### config.mk
export PLATFORM = ihp-sg13g2
export DESIGN_NAME = dmem_responder
export DESIGN_NICKNAME = d
export VERILOG_FILES = /design/src/rtl/dmem_responder.sv
export SDC_FILE = /design/constraint.sdc
export NUM_CORES = 1
export LEC_CHECK = 0
export ABC_AREA = 1
export BUFFER_PORTS_ARGS = -buffer_cell sg13g2_buf_2
export CAP_MARGIN = 40
export CORE_UTILIZATION = 65
export DETAILED_ROUTE_END_ITERATION = 12
export GPL_TIMING_DRIVEN = 0
export PLACE_DENSITY = 0.9
export SLEW_MARGIN = 10
export SYNTH_ARGS = -nofsm -noshare
export SYNTH_HDL_FRONTEND = slang
export SYNTH_SLANG_ARGS = --single-unit
### constraint.sdc
create_clock -name MClock -period 2.1 [get_ports MClock]
set_input_delay 0.42 -clock MClock [delete_from_list [all_inputs] [get_ports MClock]]
set_output_delay 0.42 -clock MClock [all_outputs]
set_load 0.05 [all_outputs]
### src/rtl/dmem_responder.sv
// Data-memory responder: req/ack load/store port with configurable wait states.
// Define DMEM_RANGECHK_EN to flag latched addresses >= DEPTH as errors instead of aliasing them.
module dmem_responder #(
    parameter int DATA_W      = 16,
    parameter int ADDR_W      = 16,
    parameter int DEPTH       = 32,
    parameter int WAIT_STATES = 1
) (
    input  logic              MClock,
    input  logic              Resetn,
    input  logic              req,
    input  logic              w,
    input  logic [ADDR_W-1:0] addr,
    input  logic [DATA_W-1:0] wdata,
    output logic [DATA_W-1:0] rdata,
    output logic              ack,
    output logic              busy,
    output logic              err,
    output logic [15:0]       access_count
);

    localparam int IDX_W = (DEPTH > 1) ? $clog2(DEPTH) : 1;
    localparam logic [3:0] WAIT_INIT = 4'(WAIT_STATES);

    typedef enum logic [1:0] {IDLE, WAIT, ACCESS, ACK} state_t;

    state_t            state_reg, state_next;
    logic [3:0]        wait_reg, wait_next;
    logic              w_reg;
    logic [ADDR_W-1:0] addr_reg;
    logic [DATA_W-1:0] wdata_reg;
    logic [DATA_W-1:0] rdata_reg;
    logic              err_reg;
    logic [15:0]       count_reg;
    logic [DATA_W-1:0] mem [DEPTH];

    logic [IDX_W-1:0]  index;
    logic              upper_nz;
    logic              oor;

    assign index = addr_reg[IDX_W-1:0];

    generate
        if (ADDR_W > IDX_W) begin : g_upper
            assign upper_nz = |addr_reg[ADDR_W-1:IDX_W];
        end else begin : g_no_upper
            assign upper_nz = 1'b0;
        end
    endgenerate

`ifdef DMEM_RANGECHK_EN
    assign oor = upper_nz;
`else
    // Upper address bits are discarded, so out-of-range addresses alias.
    logic upper_unused;
    assign upper_unused = upper_nz;
    assign oor = 1'b0;
`endif

    always_comb begin
        state_next = state_reg;
        wait_next  = wait_reg;
        case (state_reg)
            IDLE: begin
                if (req) begin
                    wait_next  = WAIT_INIT;
                    state_next = (WAIT_INIT != 4'd0) ? WAIT : ACCESS;
                end
            end
            WAIT: begin
                wait_next = wait_reg - 4'd1;
                if (wait_reg <= 4'd1) begin
                    state_next = ACCESS;
                end
            end
            ACCESS:  state_next = ACK;
            ACK:     state_next = IDLE;
            default: state_next = IDLE;
        endcase
    end

    always_ff @(posedge MClock or negedge Resetn) begin
        if (!Resetn) begin
            state_reg <= IDLE;
            wait_reg  <= '0;
            w_reg     <= 1'b0;
            addr_reg  <= '0;
            wdata_reg <= '0;
            rdata_reg <= '0;
            err_reg   <= 1'b0;
            count_reg <= '0;
        end else begin
            state_reg <= state_next;
            wait_reg  <= wait_next;
            if (state_reg == IDLE && req) begin
                w_reg     <= w;
                addr_reg  <= addr;
                wdata_reg <= wdata;
            end
            if (state_reg == ACCESS) begin
                err_reg <= oor;
                if (!w_reg) begin
                    rdata_reg <= oor ? '0 : mem[index];
                end
            end
            if (state_reg == ACK) begin
                err_reg   <= 1'b0;
                count_reg <= count_reg + 16'd1;
            end
        end
    end

    // Array is deliberately unreset so its contents survive Resetn.
    always_ff @(posedge MClock) begin
        if (state_reg == ACCESS && w_reg && !oor) begin
            mem[index] <= wdata_reg;
        end
    end

    assign rdata        = rdata_reg;
    assign ack          = (state_reg == ACK);
    assign busy         = (state_reg != IDLE);
    assign err          = err_reg;
    assign access_count = count_reg;

endmodule

==> results by group, run 1 <==
STA
  – Worst Skew: 0.01675 ns
  – Min Tclk post-route: 2.227 ns
  – Worst Tran Pin Value: ~0.44 ns
  – Final WS setup: -0.1270 ns
  – Fin Hold WS: 0.1647 ns
  – Relative slew slack: 0.8236
  – Fmax: roughly 450 MHz
  – Pins over their fanout limit: 1
  – Final period util: 1.060
  – Hold Fails Final Rpt: 0
  – Final setup fails: 13
  – Slew Limit Fails: 0

Logic synthesis
  – Mean Syn Cell Area: between 15 and 20 um2
  – Dominant synthesized flop cell: dfrbpq_1
  – Area of the mapped netlist: 44880 um2
  – Synth area leaders: dfrbpq_1 (62%), o21ai_1 (11%), nand2_1 (9.6%)
  – Synth warn: 1
  – Seq cells post-synth: about 570
  – Sequential area share after synthesis: 0.6245
  – Cells after Synth: 2540
  – Synth cell types: 30
  – Largest area contributor in the netlist: dfrbpq_1
  – Top-area cell type share of the netlist area: 0.6245

Power
  – Leakage: 1256 nW
  – Cell Pwr Density: between 700 and 800 nW/um2
  – Internal power: 0.02949 W
  – Logic pwr share: 0.251
  – Reg power frac: 0.511
  – Psw: around 0.013 W
  – Max VDD drop: ~17000 uV
  – Switching Fraction: 0.3108
  – Clock share of power: 0.238

Floorplan
  – Core area: 68360 um2
  – Tapcells: 0
  – Initial Util: 0.6566
  – Die H: 297.8 um
  – Die Wd: 297.8 um
  – Num rows: 69
  – I/O pin count: 71
  – Die Area: around 89000 um2

Job
  – Max-cap violations: 0

CTS
  – # H-tree levels: 4
  – Root buffer cell: buf_8
  – Sink Count: 572
  – Skew-Pair Late Insertion Delay: 0.43 ns
  – Cts hold-fix bufs: 0
  – Post-CTS Setup Inserts: 0
  – CTS tree: built
  – Max Root-Sink Buffers: 3
  – Num CTS Buffers: between 80 and 90
  – Clock transition at path regs: 0.02 ns

Critical path
  – CP max-delay cell: buf_2
  – CP endpoint kind: flop
  – Reg2Reg Depth: 12
  – Cell family with the largest share of critical-path delay: buffers and inverters
  – CP startpoint kind: flop
  – CP cell instances: buf_2 -> nand2_1 -> inv_1 -> buf_1 -> buf_2 -> buf_1 -> buf_4 -> a22oi_1 -> a21oi_1 -> nor4_1 -> a21oi_1 -> a21o_1
  – Critical path class: flop to flop
  – CP required: between 2 and 2.5 ns
  – Reg2reg end: rdata[9]
  – FF-to-FF Start: addr_reg[1]
  – Crit path from: addr_reg[1]
  – Arr. time, crit path: 2.53 ns
  – R2R setup slack: -0.13 ns
  – Crit path max fanout: 8
  – CP max stage delay: about 0.25 ns
  – WP buf/inv: 6

Finish
  – Most flop-heavy register: mem
  – Final Instance Area: approximately 56000 um2
  – Layout cell share with drive strength beyond 1: 0.08268
  – Register Area: 28020 um2
  – Nets: 3464
  – Diodes inserted: 0
  – Final core occ: 0.8135
  – Area Growth Syn to Fin: 23.90%
  – FILL cells: 2126
  – Area of the multi-input gates: 14590 um2
  – Largest register FFs: 512

Routing
  – Via density: 7.702
  – Pre-antenna DRT Iters: 6
  – Vias post-DR: 26.46k
  – Routed Metal4 length: 35.73 mm
  – Average routed wire per standard cell: 46.83 um
  – # DRC: 0
  – First DRT Iteration DRCs: 4366
  – Metal2 Routed Length: 55.92 mm
  – Routed wire length: 160.9 mm
  – Post-route ant nets: 0
  – Metal3 routed WL: approximately 63 mm

Status
  – Violated checks: fanout limit, setup timing
  – Status: complete, but fails checks

Global routing
  – GR Util Metal4: 0.09376
  – Metal2 usage in global routing: 0.4848
  – Initial antenna violation count: 0
  – Number of global-route vias before repair: approximately 24k
  – Metal3 Track Usage GR: 0.3314
  – GRT overflow: 0
  – Gr usage total: 0.2265
  – GR peak layer: Metal2
  – Wire length of the first global-routing pass: 217.1 mm
  – Largest net degree at the start of global routing: 17

Min path
  – Hold depth: 3
  – Hold Path Class: input port to flop
  – Hold endpoint: wdata_reg[4]
  – Worst hold start: wdata[4]

Placed design
  – Final GP Congestion: between 0.5 and 0.6
  – PortBufs: between 50 and 60
  – Post-DP HPWL: around 110 mm
  – Dpl cell area: slightly above 50000 um2
[cell families after synthesis]
kind of cell / count (synthesis) / share of synthesized area
other: 2 / 0.0003235
muxes: 1 / 0.0004044
and+or+nand+nor: 685 / 0.1157
buffers and inverters: 329 / 0.05374
DFF: 572 / 0.6245
AOI/OAI and AO/OA: 941 / 0.2021
xor gates and xnor gates: 10 / 0.003235
[per-stage QoR]
stage / TNS [ns] / worst slack (ns) / cells / power (W)
after floorplan: 0 / 0.5447 / 3051 / 0.02585
after global placement: -0.3861 / -0.1394 / 3109 / 0.02931
after detailed placement: -5.804 / -0.5549 / 3337 / 0.03095
after CTS: -0.004905 / -0.004905 / 3435 / 0.04144
after global routing: -0.3185 / -0.05868 / 3435 / 0.04323
final: -0.5500 / -0.1270 / 3435 / 0.04279
[worst reg2reg max path, stage delays in order, from the launching register on]
cell	delay (ns)
dfrbpq_1	0.17
buf_2	0.10
nand2_1	0.11
inv_1	0.10
buf_1	0.21
buf_2	0.25
buf_1	0.23
buf_4	0.25
a22oi_1	0.10
a21oi_1	0.17
nor4_1	0.08
a21oi_1	0.22
a21o_1	0.13
[power groups by stage]
stage	registers (W)	logic (W)	clock network, W
CTS	0.0217	0.00978	0.00997
finish	0.0219	0.0108	0.0102
global route	0.0220	0.0109	0.0104
global placement	0.0215	0.00782	0
detailed placement	0.0217	0.00925	0
floorplan	0.0214	0.00441	0
[how the worst max path moves through the flow]
stage | endpoint | slack (ns) | cells past startpoint
final | rdata[9] | -0.13 | 12
after floorplan | access_count[15] | 0.54 | 11
after CTS | rdata[3] | -0.005 | 11
after detailed placement | rdata[14] | -0.55 | 12
after global placement | rdata[10] | -0.14 | 9
after global routing | rdata[10] | -0.06 | 12
[layout by cell type (no fill, tap or decap), types with 14 or more instances in the layout]
master      n
a21oi_2    16
nor3_1     14
o21ai_1   539
a21oi_1   104
buf_16     96
buf_1     402
buf_4      35
nor2_1     17
inv_1      54
a22oi_1   266
a21o_1     16
tiehi     512
nor4_1     17
buf_2     119
nand2_1   595
dfrbpq_1  572
[per-layer routing]
metal | vias to the layer above | share of wire
Metal3 | 3507 | 0.39
Metal1 | 10550 | -
Metal2 | 11880 | 0.35
Metal4 | 520 | 0.22
Metal5 | - | 0.041
[area by class of cell]
class / instances / share of cell area
clock inverters: 1 / 0.0001958
inverters: 56 / 0.005612
flip-flops and latches: 572 / 0.5039
clock buffers: 97 / 0.07873
multi-input cells: 1637 / 0.2623
repair buffers: 286 / 0.04379
plain buffers: 273 / 0.03850
tie cells: 513 / 0.06695
[synthesized netlist by cell type (all sizes together) (2+ instances only)]
cell type	number
nand2	596
dfrbpq	572
o21ai	539
buf	273
a22oi	266
a21oi	120
inv	56
nor4	22
nor2	18
nor3	18
a21o	16
nor2b	9
nand4	8
xnor2	8
nand3	7
or2	3
xor2	2
[what timing repair did]
action,4_1_cts,5_1_grt
endpoints found under the setup margin,16,16
resized for setup,72,48
pin swaps,0,2
Power figures use the tool's default switching activity.
==> run 2, diff against run 1 <==
- PLACE_DENSITY: 0.9 -> not set
- PLACE_DENSITY_LB_ADDON: not set -> 0.08
==> run 2 against run 1 <==
Compared with the run above:
- the run still ends with fanout limit, setup timing unresolved
- hold slack better by 0.0098 ns
- largest power group unchanged
- largest cell class unchanged
- sequential power hardly changed
- critical endpoint is now rdata[15]
- worst setup slack improved by 0.10 ns
- first-iteration DRC count down 21%
==> results by group, run 2 (same netlist as run 1, synthesis figures left out) <==
Critical path
  – Cell family with the largest share of critical-path delay: buffers and inverters
  – Critical path class: flop to flop
  – Crit path max fanout: 8
  – CP startpoint kind: flop
  – CP required: 2.38 ns
  – CP cell instances: buf_2 -> inv_1 -> nor2_1 -> buf_2 -> buf_1 -> buf_2 -> buf_4 -> a22oi_1 -> nand2_1 -> a22oi_1 -> nand4_1 -> nor3_2 -> a21oi_1
  – WP buf/inv: 6
  – CP endpoint kind: flop
  – CP max stage delay: 0.33 ns
  – Arr. time, crit path: 2.41 ns
  – CP max-delay cell: nand4_1
  – Crit-path most repeated cell: buf_2

STA
  – Min Tclk post-route: 2.126 ns
  – Fin Hold WS: between 0.15 and 0.2 ns
  – Relative slew slack: 0.8159
  – Slew Limit Fails: 0
  – Pins over their fanout limit: 1
  – Fmax: 470.4 MHz
  – Worst Tran Pin Value: 0.4617 ns
  – RSZ-0062 raised after global routing: true
  – Hold Fails Final Rpt: 0
  – Final setup fails: 2
  – Final WS setup: -0.02563 ns
  – Worst Skew: 0.01002 ns
  – Final period util: 1.012

Floorplan
  – Die Wd: 297.8 um
  – I/O pin count: 71
  – Num rows: 69
  – Die H: 297.8 um
  – Initial Util: 0.6566
  – Die Area: about 90000 um2
  – Core area: 68360 um2
  – Tapcells: 0

Finish
  – Most flop-heavy register: mem
  – Largest register FFs: 512
  – Most common cell after layout, fill and taps aside: nand2_1
  – Final core occ: 0.8152
  – Most frequent cells in the layout: nand2_1 (595), dfrbpq_1 (572), o21ai_1 (539)
  – Diodes inserted: 0
  – Area Growth Syn to Fin: 24.16%
  – Layout cell share with drive strength beyond 1: 0.08445
  – Final Non-Filler Cells: ~3.4k
  – Nets: 3463

CTS
  – Max Root-Sink Buffers: 3
  – # H-tree levels: 4
  – CTS tree: built
  – Root buffer cell: buf_8
  – Cts hold-fix bufs: 0
  – Sink Count: 572
  – Skew-Pair Late Insertion Delay: 0.42 ns
  – Num CTS Buffers: 89
  – Clock transition at path regs: 0.02 ns

Global routing
  – Largest net degree at the start of global routing: 17
  – Number of global-route vias before repair: 23.00k
  – Wire length of the first global-routing pass: 204.8 mm
  – Gr usage total: 0.2150
  – GRT overflow: 0
  – Initial antenna violation count: 0

Routing
  – Routed wire length: approximately 150 mm
  – Average routed wire per standard cell: 43.36 um
  – Vias post-DR: 24.63k
  – Pre-antenna DRT Iters: 5
  – Via density: around 7.2
  – First DRT Iteration DRCs: 3432
  – Metal3 routed WL: 62.68 mm
  – Metal2 Routed Length: 55.82 mm
  – # DRC: 0
  – Routed Metal4 length: 25.32 mm
  – Post-route ant nets: 0

Power
  – Internal power: 0.02957 W
  – Psw: 0.01270 W
  – Switching Fraction: 0.3005
  – Max VDD drop: approximately 19000 uV
  – Leakage: around 1200 nW
  – Reg power frac: 0.513
  – Clock share of power: 0.238
  – Logic pwr share: 0.249
  – Cell Pwr Density: 758.5 nW/um2

Min path
  – Hold Path Class: input port to flop

Placed design
  – Post-DP HPWL: 113.4 mm
  – PortBufs: 58
  – Cells after DPL: ~3.3k
  – Final GP Congestion: 0.5733

Job
  – Max-cap violations: 0

Status
  – Status: complete, but fails checks
  – Violated checks: fanout limit, setup timing
-- run 2: cell count changes in the layout (fill, tap and decap cells not counted), sizes merged --
cell / previous run / this run
buf: 656 / 655
-- run 2: stage by stage --
step	cell area, um2	power, W	setup TNS (ns)	worst slack [ns]
after detailed placement	50760	0.03109	-5.777	-0.6207
final	55730	0.04227	-0.03870	-0.02563
after CTS	55400	0.04125	0	0.004059
after floorplan	48590	0.02585	0	0.5447
after global routing	55730	0.04302	-0.3142	-0.06761
after global placement	49120	0.02948	-0.3561	-0.1419
-- run 2: power by group through the flow --
stage                     Combinational, W  Clock (W)  Sequential [W]
after floorplan                    0.00441          0          0.0214
after global placement             0.00799          0          0.0215
after detailed placement           0.00941          0          0.0217
after CTS                          0.00974    0.00992          0.0216
after global routing                0.0108     0.0103          0.0219
final                               0.0105     0.0101          0.0217
-- run 2: layout make-up --
type	count	area [um2]
inverters	56	310.3
multi-input cells	1637	14620
plain buffers	273	2159
clock inverters	1	10.89
fillers	2494	12630
flip-flops and latches	572	28020
tie cells	513	3723
clock buffers	97	4378
repair buffers	285	2498
-- run 2: layer usage --
layer	share of wire	global-route usage	vias up
Metal1	-	-	10540
Metal2	0.37	0.4634	11260
Metal3	0.42	0.3303	2472
Metal4	0.17	0.06526	351
Metal5	0.034	0.01868	-
-- run 2: what timing repair did --
action | CTS | global route
pin swaps | 0 | 7
setup endpoints to repair | 16 | 15
setup buffers | 0 | 0
hold endpoints to repair | 0 | 0
gates resized for setup | 76 | 63
-- run 2: worst paths after layout --
kind	from	to	slack [ns]	cells after the start
hold / removal	wdata[8]	wdata_reg[8]	0.17	3
setup reg to reg	addr_reg[1]	rdata[15]	-0.03	13
min in group asynchronous	Resetn	rdata[2]	0.53	2
hold reg to reg	access_count[15]	access_count[15]	0.29	1
setup / recovery	addr_reg[1]	rdata[15]	-0.03	13
max in group asynchronous	Resetn	wait_reg[0]	0.57	6
-- run 2: worst reg2reg max path: cells and delay by family (launching register included) --
family / cells / stage delay, ns
AOI/OAI and AO/OA: 3 / 0.42
buffers and inverters: 6 / 0.72
and+or+nand+nor: 4 / 0.68
DFF: 1 / 0.16
==> run 3, diff against run 2 <==
- CORE_MARGIN: not set -> 20
==> run 3 against run 2 <==
Compared with the run above:
- the run still ends with fanout limit, setup timing unresolved
- non-clock buffer count is 2 higher
- count of clock-buffer cells in the layout stayed put
- fmax is 0.59% lower
- worst setup slack worse by 0.013 ns
- register-to-register slack hardly changed
- critical path depth stayed put
- via count is 1.4% higher
- clock skew hardly changed
- cell area is 0.22% lower
- total power hardly changed
- first-iteration DRC count is 9.0% lower
- critical path type unchanged
==> results by group, run 3 (same netlist as run 1, synthesis figures left out) <==
Critical path
  – CP endpoint kind: flop
  – Crit path max fanout: 8
  – Critical path class: flop to flop
  – CP max stage delay: 0.29 ns
  – CP cell instances: buf_2 -> inv_1 -> nor2_1 -> buf_2 -> buf_1 -> buf_1 -> buf_2 -> a22oi_1 -> nand2_1 -> a22oi_1 -> nand4_1 -> nor3_2 -> a21oi_1
  – CP max-delay cell: nand4_1
  – CP startpoint kind: flop
  – Arr. time, crit path: roughly 2.4 ns
  – Crit-path most repeated cell: buf_2
  – Reg2Reg Depth: 13
  – CP required: 2.38 ns

Finish
  – Most frequent cells in the layout: nand2_1 (595), dfrbpq_1 (572), o21ai_1 (539)
  – FILL cells: 2392
  – Most common cell after layout, fill and taps aside: nand2_1
  – Nets: 3465
  – Final core occ: 0.8239
  – Register Area: 28020 um2
  – Most flop-heavy register: mem
  – Area of the multi-input gates: 14590 um2
  – Area Growth Syn to Fin: 23.88%
  – Largest register FFs: 512
  – Layout cell share with drive strength beyond 1: 0.08149
  – Diodes inserted: 0

Floorplan
  – Die Area: 91670 um2
  – Tapcells: 0
  – Num rows: 68
  – Initial Util: 0.6650
  – Core area: 67490 um2
  – Die Wd: 302.8 um
  – I/O pin count: 71
  – Die H: 302.8 um

STA
  – Setup TNS Final: -0.04590 ns
  – Fin Hold WS: 0.1691 ns
  – Worst Tran Pin Value: ~0.47 ns
  – Hold Fails Final Rpt: 0
  – Final WS setup: -0.03823 ns
  – Slew Limit Fails: 0
  – Final period util: 1.018
  – Pins over their fanout limit: 1
  – Relative slew slack: 0.8134
  – Worst Skew: slightly above 0.01 ns
  – Fmax: 467.7 MHz
  – Final setup fails: 2
  – Min Tclk post-route: 2.138 ns

Global routing
  – Gr usage total: 0.2070
  – Initial antenna violation count: 0
  – Number of global-route vias before repair: 23.06k
  – Wire length of the first global-routing pass: 205.1 mm
  – GRT overflow: 0
  – Largest net degree at the start of global routing: 17

Power
  – Max VDD drop: 42730 uV
  – Power Total: between 0.04 and 0.05 W
  – Leakage: 1141 nW
  – Cell Pwr Density: between 700 and 800 nW/um2

Placed design
  – Post-DP HPWL: 113.9 mm
  – PortBufs: 58
  – Final GP Congestion: 0.5684

Routing
  – # DRC: 0
  – Via density: between 7 and 8
  – First DRT Iteration DRCs: 3123
  – Average routed wire per standard cell: 43.89 um
  – Routed wire length: 150.8 mm
  – Top Layer Used: Metal5
  – Metal2 Routed Length: between 50 and 60 mm
  – Post-route ant nets: 0
  – Pre-antenna DRT Iters: 5
  – Metal3 routed WL: ~61 mm
  – Routed Metal4 length: 26.39 mm
  – Vias post-DR: ~25k

CTS
  – # H-tree levels: 4
  – Post-CTS Setup Inserts: 0
  – Skew-Pair Late Insertion Delay: 0.42 ns
  – Sink Count: 572
  – Num CTS Buffers: 89
  – Root buffer cell: buf_8
  – CTS tree: built
  – Max Root-Sink Buffers: 3
  – Clock transition at path regs: about 0.02 ns

Min path
  – Hold depth: 3
  – Hold Path Class: input port to flop

Job
  – Max-cap violations: 0

Status
  – Violated checks: fanout limit, setup timing
  – Status: complete, but fails checks
==> run 3: cell count changes in the layout (fill, tap and decap cells not counted), sizes merged <==
cell	previous run	this run
buf	655	657
==> run 3: area by class of cell <==
class / instances / area share
sequential: 572 / 0.5040
timing repair buffer: 287 / 0.04405
tie: 513 / 0.06696
clock inverter: 1 / 0.0001958
multi-input combinational: 1637 / 0.2624
buffer: 273 / 0.03812
inverter: 56 / 0.005580
clock buffer: 97 / 0.07874
==> run 3: path summary, 6_finish.rpt <==
check	startpoint	endpoint	slack, ns
worst max register to register	addr_reg[0]	rdata[15]	-0.04
worst min-delay path	wdata[6]	wdata_reg[6]	0.17
min in group asynchronous	Resetn	rdata[1]	0.63
max in group asynchronous	Resetn	wdata_reg[5]	0.84
worst min register to register	mem[27][10]	mem[27][10]	0.29
worst max-delay path	addr_reg[0]	rdata[15]	-0.04
==> run 3: where the power goes <==
group	switching, W	internal [W]
sequential	0.00149	0.0202
combinational	0.00791	0.00259
clock	0.00339	0.00667
==> run 3: through the flow <==
stage                     instance area (um2)  instances  setup WS [ns]
after CTS                               55400       3436     0.00001021
after floorplan                         48590       3051         0.5447
final                                   55600       3436       -0.03823
after global routing                    55600       3436       -0.03139
after detailed placement                50780       3338        -0.6548
after global placement                  49120       3109        -0.2058
==> run 3: worst max-delay path: cells and delay by family, from the launching register on <==
| family | cells | cell delay [ns] |
|---|---|---|
| buf+inv | 6 | 0.81 |
| simple gates | 4 | 0.63 |
| compound gates | 3 | 0.40 |
| flops | 1 | 0.16 |
==> run 3: what timing repair did <==
item	in CTS	in global routing
endpoints found under the hold margin	0	0
setup endpoints to repair	16	16
resized for setup	71	42
hold buffers	0	0
gates cloned	0	0
==> run 3: metal layers <==
layer	vias up	GRT usage
Metal5	-	0.02427
Metal4	441	0.06618
Metal3	2516	0.3127
Metal2	11490	0.4423
Metal1	10530	-
